==> config.mk <==
export PLATFORM = ihp-sg13g2
export DESIGN_NAME = tetromino_bag_queue
export DESIGN_NICKNAME = d
export VERILOG_FILES = /design/src/rtl/tetromino_bag_queue.sv
export SDC_FILE = /design/constraint.sdc
export NUM_CORES = 1
export LEC_CHECK = 0
export ABC_AREA = 1
export ABC_CLOCK_PERIOD_IN_PS = 2750
export BUFFER_PORTS_ARGS = -buffer_cell sg13g2_buf_4
export CAP_MARGIN = 20
export CORE_MARGIN = 25
export CORE_UTILIZATION = 55
export DETAILED_ROUTE_END_ITERATION = 7
export PLACE_DENSITY_LB_ADDON = 0.1
export SLEW_MARGIN = 15
export SYNTH_ARGS = -nofsm -noshare
export SYNTH_HDL_FRONTEND = slang
export SYNTH_SLANG_ARGS = --single-unit
==> constraint.sdc <==
create_clock -name clk -period 2.75 [get_ports clk]
set_input_delay 0.1375 -clock clk [delete_from_list [all_inputs] [get_ports clk]]
set_output_delay 0.1375 -clock clk [all_outputs]
set_load 0.01 [all_outputs]
==> src/rtl/tetromino_bag_queue.sv <==
// 7-bag tetromino randomizer feeding a small lookahead FIFO; one pop per req cycle.
// Optional head+1 preview output is built only when TETRIS_BAG_PREVIEW_EN is defined.
module tetromino_bag_queue #(
    parameter int          QUEUE_DEPTH = 4,
    parameter logic [15:0] LFSR_SEED   = 16'h0001
) (
    input  logic       clk,
    input  logic       rst,
    input  logic       req,
    output logic [2:0] piece,
    output logic       piece_valid,
    output logic [2:0] bag_left,
    output logic [3:0] fill_level,
    output logic       underflow,
    output logic [2:0] preview,
    output logic       preview_valid
);

    // An all-zero Galois LFSR would lock up, so a zero seed falls back to 1.
    localparam logic [15:0] SEED = (LFSR_SEED == 16'h0000) ? 16'h0001 : LFSR_SEED;

    // Handshake: req is a pop request honoured only while piece_valid=1; the
    // head advances at that edge and the new head appears on piece after it.
    logic [15:0] lfsr_q, lfsr_d;
    logic [6:0]  mask_q, mask_d, mask_clr;
    logic [2:0]  mem_q [0:7];
    logic [2:0]  rd_q, rd_d, wr_q, wr_d;
    logic [3:0]  count_q, count_d;
    logic [2:0]  piece_q, piece_d, head_d;
    logic        valid_q, uf_q;
    logic [2:0]  start, draw, idx;
    logic [3:0]  sum;
    logic        pop, push;

    function automatic logic [2:0] nxt(input logic [2:0] p);
        return (p == 3'(QUEUE_DEPTH - 1)) ? 3'd0 : p + 3'd1;
    endfunction

    // Scan from start upward (wrapping 6->0); descending k lets the nearest hit win.
    always_comb begin
        start = (lfsr_q[2:0] == 3'd7) ? 3'd0 : lfsr_q[2:0];
        draw  = 3'd0;
        sum   = 4'd0;
        idx   = 3'd0;
        for (int k = 6; k >= 0; k--) begin
            sum = {1'b0, start} + 4'(k);
            idx = (sum >= 4'd7) ? 3'(sum - 4'd7) : sum[2:0];
            if (mask_q[idx]) draw = idx;
        end
    end

    always_comb begin
        lfsr_d   = {1'b0, lfsr_q[15:1]} ^ (lfsr_q[0] ? 16'hB400 : 16'h0000);
        pop      = req && valid_q;
        push     = (count_q != 4'(QUEUE_DEPTH)) || pop;
        mask_clr = mask_q & ~(7'b1 << draw);
        mask_d   = mask_q;
        if (push) mask_d = (mask_clr == 7'h00) ? 7'h7F : mask_clr;
        rd_d     = pop ? nxt(rd_q) : rd_q;
        wr_d     = push ? nxt(wr_q) : wr_q;
        count_d  = count_q + {3'b000, push} - {3'b000, pop};
        // The pushed piece bypasses the array when it lands on the new head slot.
        head_d   = (push && (wr_q == rd_d)) ? draw : mem_q[rd_d];
        piece_d  = (count_d != 4'd0) ? head_d : 3'd0;
    end

    always_ff @(posedge clk) begin
        if (rst) begin
            lfsr_q  <= SEED;
            mask_q  <= 7'h7F;
            rd_q    <= 3'd0;
            wr_q    <= 3'd0;
            count_q <= 4'd0;
            piece_q <= 3'd0;
            valid_q <= 1'b0;
            uf_q    <= 1'b0;
        end else begin
            lfsr_q  <= lfsr_d;
            mask_q  <= mask_d;
            rd_q    <= rd_d;
            wr_q    <= wr_d;
            count_q <= count_d;
            piece_q <= piece_d;
            valid_q <= (count_d != 4'd0);
            uf_q    <= uf_q | (req & ~valid_q);
        end
    end

    always_ff @(posedge clk) begin
        if (!rst && push) mem_q[wr_q] <= draw;
    end

    assign piece       = piece_q;
    assign piece_valid = valid_q;
    assign bag_left    = 3'($countones(mask_q));
    assign fill_level  = count_q;
    assign underflow   = uf_q;

`ifdef TETRIS_BAG_PREVIEW_EN
    logic [2:0] pv_idx, pv_d, preview_q;
    logic       preview_valid_q;

    always_comb begin
        pv_idx = nxt(rd_d);
        pv_d   = 3'd0;
        if (count_d >= 4'd2) pv_d = (push && (wr_q == pv_idx)) ? draw : mem_q[pv_idx];
    end

    always_ff @(posedge clk) begin
        if (rst) begin
            preview_q       <= 3'd0;
            preview_valid_q <= 1'b0;
        end else begin
            preview_q       <= pv_d;
            preview_valid_q <= (count_d >= 4'd2);
        end
    end

    assign preview       = preview_q;
    assign preview_valid = preview_valid_q;
`else
    assign preview       = 3'd0;
    assign preview_valid = 1'b0;
`endif

endmodule

==> results.md, run 1 <==
- Status: complete, but fails checks
- Violated checks: fanout limit
- First-pass GRT wire length: 20.5 mm
- Clock transition at the registers of the reported paths: 0.03 ns
- Die ar.: 26,700 um^2
- Routed length on Metal4: 524 um
- Metal2 routed wirelength after detailed routing: 6.15 mm
- Max Clock Freq: 0.413 GHz
- Vias after detailed routing: 3,500
- Count of endpoints failing hold in the final timing report: 0
- Worst-case register-to-register setup slack: 0.33 ns
- Main area contributors after synthesis: sg13g2_dfrbpq_1 43%, sg13g2_nand2_1 9.2%, sg13g2_a21oi_1 8.7%
- Yosys warns: 1
- Global-route total usage across every layer: 6.64%
- Post-cts repair resize count: 0
- Worst rel slew slack: 82.5%
- Depth of the worst register-to-register path: 22
- Post-synthesis instance area: 7070 um^2
- Die X-Extent: 163 um
- # Taps: 0
- Maximum clock insertion buffer count: 2
- Vias in the first global route: 3,472
- Quantity of I/O buffers inserted on ports: 14
- Insertion delay of the later-clocked pin in the worst-skew pair: 0.33 ns
- Register area share after synthesis: 43.0%
- Number of DRC violations after detailed-routing iteration 0: 273
- Final slew viol count: 0
- Final HPWL from detailed placement: 9.74 mm
- Post-synthesis cell type with the largest combined area: sg13g2_dfrbpq_1
- Number of nets with antenna violations after detailed routing: 0
- Average instance area after synthesis: 13.5 um^2
- VDD IR-drop max: 0.00389 V
- Dpl cells: 597
- Final period demand of the worst path: 2.42 ns
- Initial antenna violation count: 0
- Flip-flop and latch count after synthesis: 62
- DRT Pass-1 Iters: 4
- I/O pins: 19
- Slew at the pin with the worst max-slew slack: 0.438 ns
- Count of final setup violators: 0
- Filler cells: 667
- Top_reg_cell synth: sg13g2_dfrbpq_1
- Area of the core: 12,400 um^2
- Post-detailed-route DRC marker count: 0
- Critical path capture point type: register
- Weighted congestion reported at the end of routability-driven placement: 0.499
- Post-route cell area: 8000 um^2
- Antenna cell count: 0
- Overflow left after global routing: 0
- Vert. Die Dim: 163 um
- Largest net degree at the start of global routing: 17
- Pins over their fanout limit: 1
- Amount of wire on Metal3 after detailed routing: 5.72 mm
- TritonCTS buffer count: 17
- List of most frequent post-synthesis cells: 90 x sg13g2_nand2_1, 68 x sg13g2_a21oi_1, 62 x sg13g2_dfrbpq_1, 59 x sg13g2_nor2_1, 43 x sg13g2_inv_1
- Timing endpoint of the critical path: mask_q[1]
- Post-Route Setup TNS: 0 ns
- Reported leakage power: 310 nW
- RSZ-0062 raised after global routing: no
- Required time worst endpoint: 2.96 ns
- CTS Root Buffer Type: sg13g2_buf_4
- Wirelength, routed: 12.4 mm
- Area share of the largest cell type after synthesis: 43.0%
- Post-synthesis cell type count: 31
- Final std cells w/o fill: 617
- Placed standard-cell area: 7580 um^2
- Nets@finish: 620
- Most frequently used cell type in the post-synthesis netlist: sg13g2_nand2_1
- Start point of the critical path: lfsr_q[0]
- Signed area change from the synthesized netlist to the final layout: 13.2%
- Crit Reg-Reg Startpoint: lfsr_q[0]
- Register area: 3040 um^2
- TritonCTS clock tree: built
- Number of violations of the max-capacitance limit: 0
- Fin crit share: 88.1%
- H-tree depth reported by CTS: 4
- Area of the multi-input gates: 3390 um^2
- DR WL/cell: 20.1 um
- Arrival time reported for the critical path endpoint: 2.64 ns
- Clock sink count: 62
- Top routing layer in use: Metal4
- Synth Instances: 525
- Sort of element at the start of the critical path: register
- Via density per instance: 5.67
- Initial standard-cell utilization of the core: 57.1%
- Postcts setup bufs: 0
- Path type of the worst setup path: register to register
- Power per cell area: 324 nW/um^2
- Worst R2R End: mask_q[1]
- Clock tree skew after final layout: 0.00761 ns
- Worst-path maximum fanout: 8
- Kind of path behind the tightest hold check: input port to register
- Tot Pwr: 2.60 mW
- Count of hold buffers inserted by post-cts repair: 0
- Standard-cell row count: 29
- Fraction of layout instances using a drive strength above 1: 12.2%
## how the worst min path moves through the flow
| stage | cells past startpoint | end | start |
|---|---|---|---|
| after global placement | 1 | lfsr_q[14] | lfsr_q[15] |
| after global routing | 3 | mask_q[2] | rst |
| after CTS | 3 | mask_q[3] | rst |
| after floorplan | 1 | lfsr_q[11] | lfsr_q[12] |
| final | 3 | mask_q[3] | rst |
| after detailed placement | 1 | lfsr_q[2] | lfsr_q[3] |
## placed cells by master, fill, tap and decap left out
cell type / instances
sg13g2_dfrbpq_1: 62
sg13g2_buf_1: 21
sg13g2_dlygate4sd3_1: 1
sg13g2_inv_4: 1
sg13g2_buf_8: 16
sg13g2_nor2b_1: 15
sg13g2_inv_2: 8
sg13g2_nand2_2: 24
sg13g2_inv_1: 45
sg13g2_nand2b_1: 12
sg13g2_nand4_1: 4
sg13g2_a21o_1: 6
sg13g2_tiehi: 62
sg13g2_xor2_1: 2
sg13g2_nor2_2: 5
sg13g2_nand2b_2: 1
sg13g2_nor3_1: 23
sg13g2_a21oi_2: 4
sg13g2_and3_1: 1
sg13g2_and2_1: 2
sg13g2_a21oi_1: 68
sg13g2_nand2_1: 90
sg13g2_xnor2_1: 12
sg13g2_a22oi_1: 1
sg13g2_nand3_1: 21
sg13g2_a221oi_1: 2
sg13g2_buf_4: 15
sg13g2_inv_8: 1
sg13g2_nor2_1: 59
sg13g2_o21ai_1: 29
sg13g2_tielo: 4
## layout make-up
cell class | instances | share of cell area (%)
Sequential cell | 62 | 38.0
Inverter | 53 | 4.01
Multi-Input combinational cell | 381 | 42.3
Timing Repair Buffer | 36 | 4.65
Tie cell | 66 | 5.99
Clock buffer | 17 | 4.90
Clock inverter | 2 | 0.136
## routing by layer
layer,global-route usage (%),up-vias
Metal1,-,1853
Metal3,11.2,98
Metal2,15.9,1549
Metal5,0,-
Metal4,0,0
## through the flow
| step | setup slack, ns | utilization, % | hold slack (ns) |
|---|---|---|---|
| 2_1_floorplan | 0.852 | - | 0.246 |
| 3_3_place_gp | 0.458 | 61.3 | 0.248 |
| 3_5_place_dp | 0.386 | 61.3 | 0.248 |
| 4_1_cts | 0.368 | 64.6 | 0.00907 |
| 5_1_grt | 0.0636 | 64.7 | 0.00591 |
| 6_report | 0.326 | 64.7 | 0.0102 |
## registers in the layout, indices dropped and copies added (netlist names)
register,count
fill_level,4
lfsr_q,16
mask_q,7
mem_q,24
piece,3
piece_valid,1
rd_q,3
underflow,1
wr_q,3
## critical path: stages (launching register included)
cell and delay [ns]:
sg13g2_dfrbpq_1 0.24, sg13g2_buf_1 0.21, sg13g2_a21oi_2 0.16, sg13g2_inv_2 0.06
sg13g2_nand2_1 0.09, sg13g2_o21ai_1 0.13, sg13g2_o21ai_1 0.10, sg13g2_nand2_1 0.05
sg13g2_nand3_1 0.14, sg13g2_nand2_2 0.09, sg13g2_a21oi_1 0.08, sg13g2_nand2_2 0.06
sg13g2_nand2_2 0.07, sg13g2_a21oi_2 0.14, sg13g2_buf_1 0.16, sg13g2_nand3_1 0.09
sg13g2_nand2_1 0.06, sg13g2_nand2_1 0.07, sg13g2_nor2_2 0.06, sg13g2_nand2_2 0.09
sg13g2_nand2_1 0.05, sg13g2_nand2_1 0.05, sg13g2_nand2_1 0.05
## power by group
part	internal [mW]	total, mW	switching [mW]
sequential	1.37	1.43	0.0598
clock	0.440	0.688	0.248
combinational	0.204	0.475	0.270
total	2.02	2.60	0.578
## cell families (layout without fill, tap and decap cells)
family	after synthesis	count (layout)	synth area share (%)
other	2	66	0.205
buffers and inverters	80	108	8.86
flip-flops	62	62	43.0
AND/OR/NAND/NOR	257	257	30.1
XOR/XNOR	14	14	2.88
AO/OA/AOI/OAI	110	110	14.9
Note: power is estimated with default switching activity, not from simulation.
==> run 2, diff against run 1 <==
--- a/config.mk
+++ b/config.mk
@@ -10,10 +10,11 @@
 export BUFFER_PORTS_ARGS = -buffer_cell sg13g2_buf_4
 export CAP_MARGIN = 20
 export CORE_MARGIN = 25
-export CORE_UTILIZATION = 55
+export CORE_UTILIZATION = 60
 export DETAILED_ROUTE_END_ITERATION = 7
 export PLACE_DENSITY_LB_ADDON = 0.1
 export SLEW_MARGIN = 15
 export SYNTH_ARGS = -nofsm -noshare
 export SYNTH_HDL_FRONTEND = slang
 export SYNTH_SLANG_ARGS = --single-unit
+export TNS_END_PERCENT = 30
==> results.md, run 2 (same netlist as run 1, synthesis figures left out) <==
- Status: complete, but fails checks
- Violated checks: fanout limit
- Clock sink count: 62
- # Taps: 0
- Max Clock Freq: 0.427 GHz
- Antenna cell count: 0
- Worst-case register-to-register setup slack: 0.41 ns
- Fraction of power spent switching nets: 22.2%
- Insertion delay of the later-clocked pin in the worst-skew pair: 0.33 ns
- Internal power: 2.02 mW
- Critical path capture point type: register
- Register name with the most flops: mem_q
- Dpl cells: 594
- Worst path cell trace: buf_1 -> inv_8 -> nor2_2 -> nand2_2 -> nand2_2 -> nor2_1 -> a21o_1 -> o21ai_1 -> nand3_1 -> nand2_1 -> nand2_1 -> nand3_1 -> nand2_1 -> nand2_1 -> nand2_2 -> inv_2 -> nand3_1 -> nand2_1 -> nand2_1 -> nor2b_1 -> nand2_2 -> nand2_1 -> nand2_1 -> nand2_1
- Fin crit share: 85.2%
- Reported leakage power: 250 nW
- CTS Root Buffer Type: sg13g2_buf_4
- Path type of the worst setup path: register to register
- Wirelength, routed: 12.1 mm
- Worst-path maximum fanout: 7
- Slew at the pin with the worst max-slew slack: 0.423 ns
- Crit Reg-Reg Startpoint: lfsr_q[0]
- Worst rel slew slack: 83.1%
- Area of the multi-input gates: 3390 um^2
- Signed area change from the synthesized netlist to the final layout: 13.1%
- Final HPWL from detailed placement: 9.59 mm
- Sort of element at the start of the critical path: register
- TritonCTS buffer count: 17
- Most frequent CP cell: sg13g2_nand2_1
- Initial standard-cell utilization of the core: 61.8%
- Routed length on Metal4: 476 um
- Leading cell types in the layout, fill and taps excluded: 90 x sg13g2_nand2_1, 68 x sg13g2_a21oi_1, 62 x sg13g2_dfrbpq_1, 62 x sg13g2_tiehi, 59 x sg13g2_nor2_1
- DRT Pass-1 Iters: 4
- CP top delay family: simple AND/OR/NAND/NOR gates
- Post-Route Setup TNS: 0 ns
- Final slew viol count: 0
- Vias after detailed routing: 3,467
- First-pass GRT wire length: 20.7 mm
- Initial antenna violation count: 0
- Most common cell after layout, fill and taps aside: sg13g2_nand2_1
- CP max stage cell: sg13g2_dfrbpq_1
- Crit. path cell count: 24
- Fraction of layout instances using a drive strength above 1: 12.2%
- Nets@finish: 618
- Largest net degree at the start of global routing: 17
- Required time worst endpoint: 2.96 ns
- Sequential fraction of design power: 55.2%
- Depth of the worst register-to-register path: 24
- Die X-Extent: 159 um
- Metal2 routed wirelength after detailed routing: 6.05 mm
- Clock tree skew after final layout: 0.00427 ns
- VDD IR-drop max: 0.00468 V
- Combinational share of power: 18.2%
- Number of flip-flops under the largest register name: 24
- Postcts setup bufs: 0
- Crit-path max cell delay: 0.26 ns
- Amount of wire on Metal3 after detailed routing: 5.57 mm
- Quantity of I/O buffers inserted on ports: 14
- Final period demand of the worst path: 2.34 ns
- Maximum clock insertion buffer count: 2
- Number of DRC violations after detailed-routing iteration 0: 246
- P_sw: 0.575 mW
- Clock transition at the registers of the reported paths: 0.03 ns
- Worst R2R End: mask_q[0]
- Power per cell area: 324 nW/um^2
- Post-cts repair resize count: 0
- Global-route total usage across every layer: 6.86%
- Largest regs: mem_q: 24 flops, lfsr_q: 16 flops, mask_q: 7 flops
- Area of the core: 11,400 um^2
- RSZ-0062 raised after global routing: no
- Standard-cell row count: 28
- I/O pins: 19
- Count of final setup violators: 0
- Count of hold buffers inserted by post-cts repair: 2
- Pins over their fanout limit: 1
- Vias in the first global route: 3,519
- H-tree depth reported by CTS: 4
- Buf+Inv Stages, Crit Path: 3
- Count of endpoints failing hold in the final timing report: 0
- Kind of path behind the tightest hold check: register to register
- Vert. Die Dim: 159 um
- Filler cells: 591
- Overflow left after global routing: 0
- Final std cells w/o fill: 615
- Clock share of power: 26.6%
- Number of nets with antenna violations after detailed routing: 0
- TritonCTS clock tree: built
- Die ar.: 25,100 um^2
- Arrival time reported for the critical path endpoint: 2.56 ns
- DR WL/cell: 19.7 um
- Number of violations of the max-capacitance limit: 0
- Timing endpoint of the critical path: mask_q[0]
- Start point of the critical path: lfsr_q[0]
- Post-detailed-route DRC marker count: 0
- Via density per instance: 5.64
- Weighted congestion reported at the end of routability-driven placement: 0.488
- Register area: 3040 um^2
[run 2: cell types whose count changed in the layout (fill, tap and decap cells not counted), sizes merged]
cell         before  now
buf              52   49
dlygate4sd3       1    2
[run 2: layout make-up]
type | instances | area share, %
clock buffer | 17 | 4.90
clock inverter | 2 | 0.136
inverter | 53 | 4.02
multi-input combinational | 381 | 42.4
sequential | 62 | 38.0
tie | 66 | 5.99
timing repair buffer | 34 | 4.58
[run 2: per-layer routing]
metal	vias up	part of all wire [%]	global-route usage, %
Metal5	-	0	0
Metal1	1855	-	-
Metal2	1525	50	16.8
Metal3	87	46	11.2
Metal4	0	3.9	0
[run 2: power groups by stage]
stage	clock network, mW	logic [mW]	registers (mW)
after detailed placement	0	0.471	1.44
after global routing	0.739	0.536	1.44
final	0.689	0.471	1.43
after floorplan	0	0.345	1.42
after CTS	0.701	0.474	1.43
after global placement	0	0.459	1.44
[run 2: worst min path at each step]
stage          startpoint         end  slack [ns]  cells after the start
2_1_floorplan  lfsr_q[12]  lfsr_q[11]        0.25                      1
3_3_place_gp   lfsr_q[12]  lfsr_q[11]        0.25                      1
3_5_place_dp   lfsr_q[15]  lfsr_q[14]        0.25                      1
4_1_cts        lfsr_q[15]  lfsr_q[14]        0.26                      1
5_1_grt         lfsr_q[6]   lfsr_q[5]        0.27                      1
6_report       lfsr_q[15]  lfsr_q[14]        0.26                      1
[run 2: stage by stage]
| step | hold slack [ns] | cell area [um^2] | util [%] | setup WS, ns | total power, mW |
|---|---|---|---|---|---|
| floorplan | 0.246 | 7530 | - | 0.852 | 1.76 |
| global placement | 0.247 | 7560 | 66.1 | 0.538 | 1.90 |
| detailed placement | 0.252 | 7560 | 66.1 | 0.451 | 1.91 |
| CTS | 0.259 | 7990 | 69.9 | 0.430 | 2.61 |
| global route | 0.270 | 7990 | 69.9 | 0.155 | 2.72 |
| finish | 0.258 | 7990 | 69.9 | 0.406 | 2.59 |
==> run 3, diff against run 2 <==
--- a/config.mk
+++ b/config.mk
@@ -5,14 +5,16 @@
 export SDC_FILE = /design/constraint.sdc
 export NUM_CORES = 1
 export LEC_CHECK = 0
-export ABC_AREA = 1
+export ABC_AREA = 0
 export ABC_CLOCK_PERIOD_IN_PS = 2750
 export BUFFER_PORTS_ARGS = -buffer_cell sg13g2_buf_4
 export CAP_MARGIN = 20
 export CORE_MARGIN = 25
 export CORE_UTILIZATION = 60
 export DETAILED_ROUTE_END_ITERATION = 7
+export MAX_ROUTING_LAYER = Metal4
 export PLACE_DENSITY_LB_ADDON = 0.1
+export RECOVER_POWER = 100
 export SLEW_MARGIN = 15
 export SYNTH_ARGS = -nofsm -noshare
 export SYNTH_HDL_FRONTEND = slang
==> results.md, run 3 <==
- Quantity of I/O buffers inserted on ports: 14
- Path type of the worst setup path: register to register
- Clock tree skew after final layout: 0.00335 ns
- Overflow left after global routing: 0
- Top_reg_cell synth: sg13g2_dfrbpq_1
- Worst R2R End: mask_q[6]
- Nets@finish: 567
- DRT Pass-1 Iters: 5
- Largest regs: mem_q: 24 flops, lfsr_q: 16 flops, mask_q: 7 flops
- Depth of the worst register-to-register path: 12
- RSZ-0062 raised after global routing: no
- Via density per instance: 6.27
- Max Clock Freq: 0.418 GHz
- VDD IR-drop max: 0.00417 V
- Vert. Die Dim: 162 um
- Register area: 3040 um^2
- Clock transition at the registers of the reported paths: 0.03 ns
- Post-synthesis instance area: 7590 um^2
- Combinational share of power: 33.1%
- First-pass GRT wire length: 22.9 mm
- Endpoint, Worst Hold: lfsr_q[0]
- Internal power: 2.34 mW
- Area of the multi-input gates: 3820 um^2
- Insertion delay of the later-clocked pin in the worst-skew pair: 0.33 ns
- Main area contributors after synthesis: sg13g2_dfrbpq_1 40%, sg13g2_o21ai_1 4.7%, sg13g2_mux2_1 4.3%
- Area of the core: 12,300 um^2
- TritonCTS clock tree: built
- Worst-path maximum fanout: 8
- Signed area change from the synthesized netlist to the final layout: 8.20%
- CP max stage cell: sg13g2_o21ai_1
- Area share of the largest cell type after synthesis: 40.0%
- Pins over their fanout limit: 1
- Worst-case register-to-register setup slack: 0.36 ns
- Status: complete, but fails checks
- Fraction of power spent switching nets: 29.4%
- Fin crit share: 87.0%
- Count of final setup violators: 0
- Crit Reg-Reg Startpoint: lfsr_q[2]
- Weighted congestion reported at the end of routability-driven placement: 0.666
- Worst rel slew slack: 80.3%
- Worst path cell trace: buf_1 -> buf_1 -> nor2b_1 -> a22oi_1 -> and3_1 -> and2_1 -> nand2_1 -> a21o_1 -> a221oi_1 -> a221oi_1 -> o21ai_1 -> a21o_1
- Register name with the most flops: mem_q
- Slew at the pin with the worst max-slew slack: 0.493 ns
- DR WL/cell: 25.0 um
- Leading cell types in the layout, fill and taps excluded: 62 x sg13g2_dfrbpq_1, 62 x sg13g2_tiehi, 44 x sg13g2_nor2_1, 44 x sg13g2_buf_1, 39 x sg13g2_o21ai_1
- Wirelength, routed: 14.1 mm
- Count of endpoints failing hold in the final timing report: 0
- Vias in the first global route: 3,664
- Antenna cell count: 0
- Reported leakage power: 288 nW
- Sequential fraction of design power: 46.1%
- Post-Route Setup TNS: 0 ns
- Number of cells traversed by the worst hold path: 3
- Power per cell area: 404 nW/um^2
- Yosys warns: 1
- Sort of element at the start of the critical path: register
- Kind of path behind the tightest hold check: input port to register
- Register area share after synthesis: 40.0%
- Final slew viol count: 0
- P_sw: 0.975 mW
- Filler cells: 641
- Worst hold path startpoint: rst
- CTS Root Buffer Type: sg13g2_buf_4
- Number of violations of the max-capacitance limit: 0
- Initial standard-cell utilization of the core: 61.9%
- Standard-cell row count: 29
- Post-detailed-route DRC marker count: 0
- Clock share of power: 20.8%
- TritonCTS buffer count: 17
- Buf+Inv Stages, Crit Path: 2
- I/O pins: 19
- Placed standard-cell area: 7890 um^2
- Clock sink count: 62
- Arrival time reported for the critical path endpoint: 2.60 ns
- H-tree depth reported by CTS: 4
- Final period demand of the worst path: 2.39 ns
- Post-synthesis cell type with the largest combined area: sg13g2_dfrbpq_1
- Global-route total usage across every layer: 10.4%
- Maximum clock insertion buffer count: 2
- Post-synthesis cell type count: 40
- Required time worst endpoint: 2.96 ns
- Fraction of layout instances using a drive strength above 1: 4.43%
- Post-route cell area: 8210 um^2
- Vias after detailed routing: 3,537
- CP top delay family: compound AO/OA/AOI/OAI gates
- Post-cts repair resize count: 0
- Flip-flop and latch count after synthesis: 62
- Synth Instances: 480
- Crit-path max cell delay: 0.32 ns
- Die X-Extent: 162 um
- Violated checks: fanout limit
- Number of DRC violations after detailed-routing iteration 0: 270
- Critical path capture point type: register
- Final HPWL from detailed placement: 11.1 mm
- Average instance area after synthesis: 15.8 um^2
- Number of nets with antenna violations after detailed routing: 0
- List of most frequent post-synthesis cells: 62 x sg13g2_dfrbpq_1, 42 x sg13g2_nor2_1, 39 x sg13g2_o21ai_1, 33 x sg13g2_nand2_1, 27 x sg13g2_a21oi_1
- Number of flip-flops under the largest register name: 24
- Die ar.: 26,400 um^2
- Most frequently used cell type in the post-synthesis netlist: sg13g2_dfrbpq_1
- Initial antenna violation count: 0
- Largest net degree at the start of global routing: 17
- # Taps: 0
- Post-route worst hold slack: 0.0901 ns
-- run 3: how the worst max path moves through the flow --
stage | start | to | slack, ns | cells after the start
detailed placement | lfsr_q[2] | mask_q[6] | 0.42 | 12
global route | lfsr_q[2] | mask_q[6] | 0.13 | 12
floorplan | lfsr_q[1] | mask_q[0] | 0.97 | 15
CTS | lfsr_q[2] | mask_q[1] | 0.40 | 12
finish | lfsr_q[2] | mask_q[6] | 0.36 | 12
global placement | lfsr_q[2] | mask_q[0] | 0.46 | 12
-- run 3: cell type report --
class | instances | share of cell area [%]
clock buffer | 17 | 4.77
clock inverter | 2 | 0.133
inverter | 15 | 0.994
multi-input combinational | 353 | 46.5
sequential | 62 | 37.0
tie | 66 | 5.83
timing repair buffer | 49 | 4.80
-- run 3: power by group through the flow --
stage / Combinational, mW / Clock, mW / Sequential, mW
after floorplan: 0.860 / 0 / 1.47
after global placement: 1.11 / 0 / 1.54
after detailed placement: 1.13 / 0 / 1.54
after CTS: 1.13 / 0.701 / 1.53
after global routing: 1.20 / 0.741 / 1.55
final: 1.10 / 0.690 / 1.53
-- run 3: repair_timing --
item / CTS / global route
setup buffers: 0 / 0
hold buffers: 0 / 1
hold endpoints to repair: 0 / 1
-- run 3: per-stage QoR --
stage	instances	util [%]	total power [mW]	setup WS (ns)
after detailed placement	544	64.3	2.67	0.423
after global placement	544	64.3	2.65	0.462
final	564	67.0	3.32	0.357
after CTS	563	67.6	3.36	0.399
after global routing	564	67.0	3.49	0.131
after floorplan	544	-	2.33	0.967
-- run 3: cells by family (layout without fill, tap and decap cells) --
| kind of cell | Yosys count | in the layout | synth area share, % |
|---|---|---|---|
| buf+inv | 63 | 83 | 9.28 |
| mux | 25 | 25 | 7.58 |
| xor+xnor | 21 | 21 | 4.02 |
| other cells | 2 | 66 | 0.191 |
| flops | 62 | 62 | 40.0 |
| compound gates | 111 | 111 | 15.2 |
| simple gates | 196 | 196 | 23.7 |
-- run 3: layer usage --
layer   wire (um)  vias to the layer above  GRT usage [%]
Metal1          -                     1821              -
Metal2       6960                     1600           18.1
Metal3       6480                      116           12.4
Metal4        650                        0          0.327
Metal5          0                        -              -
-- run 3: worst min-delay path: cells and delay by family --
family	cells	cell delay (ns)
buffers and inverters	2	0.19
AND/OR/NAND/NOR	1	0.05
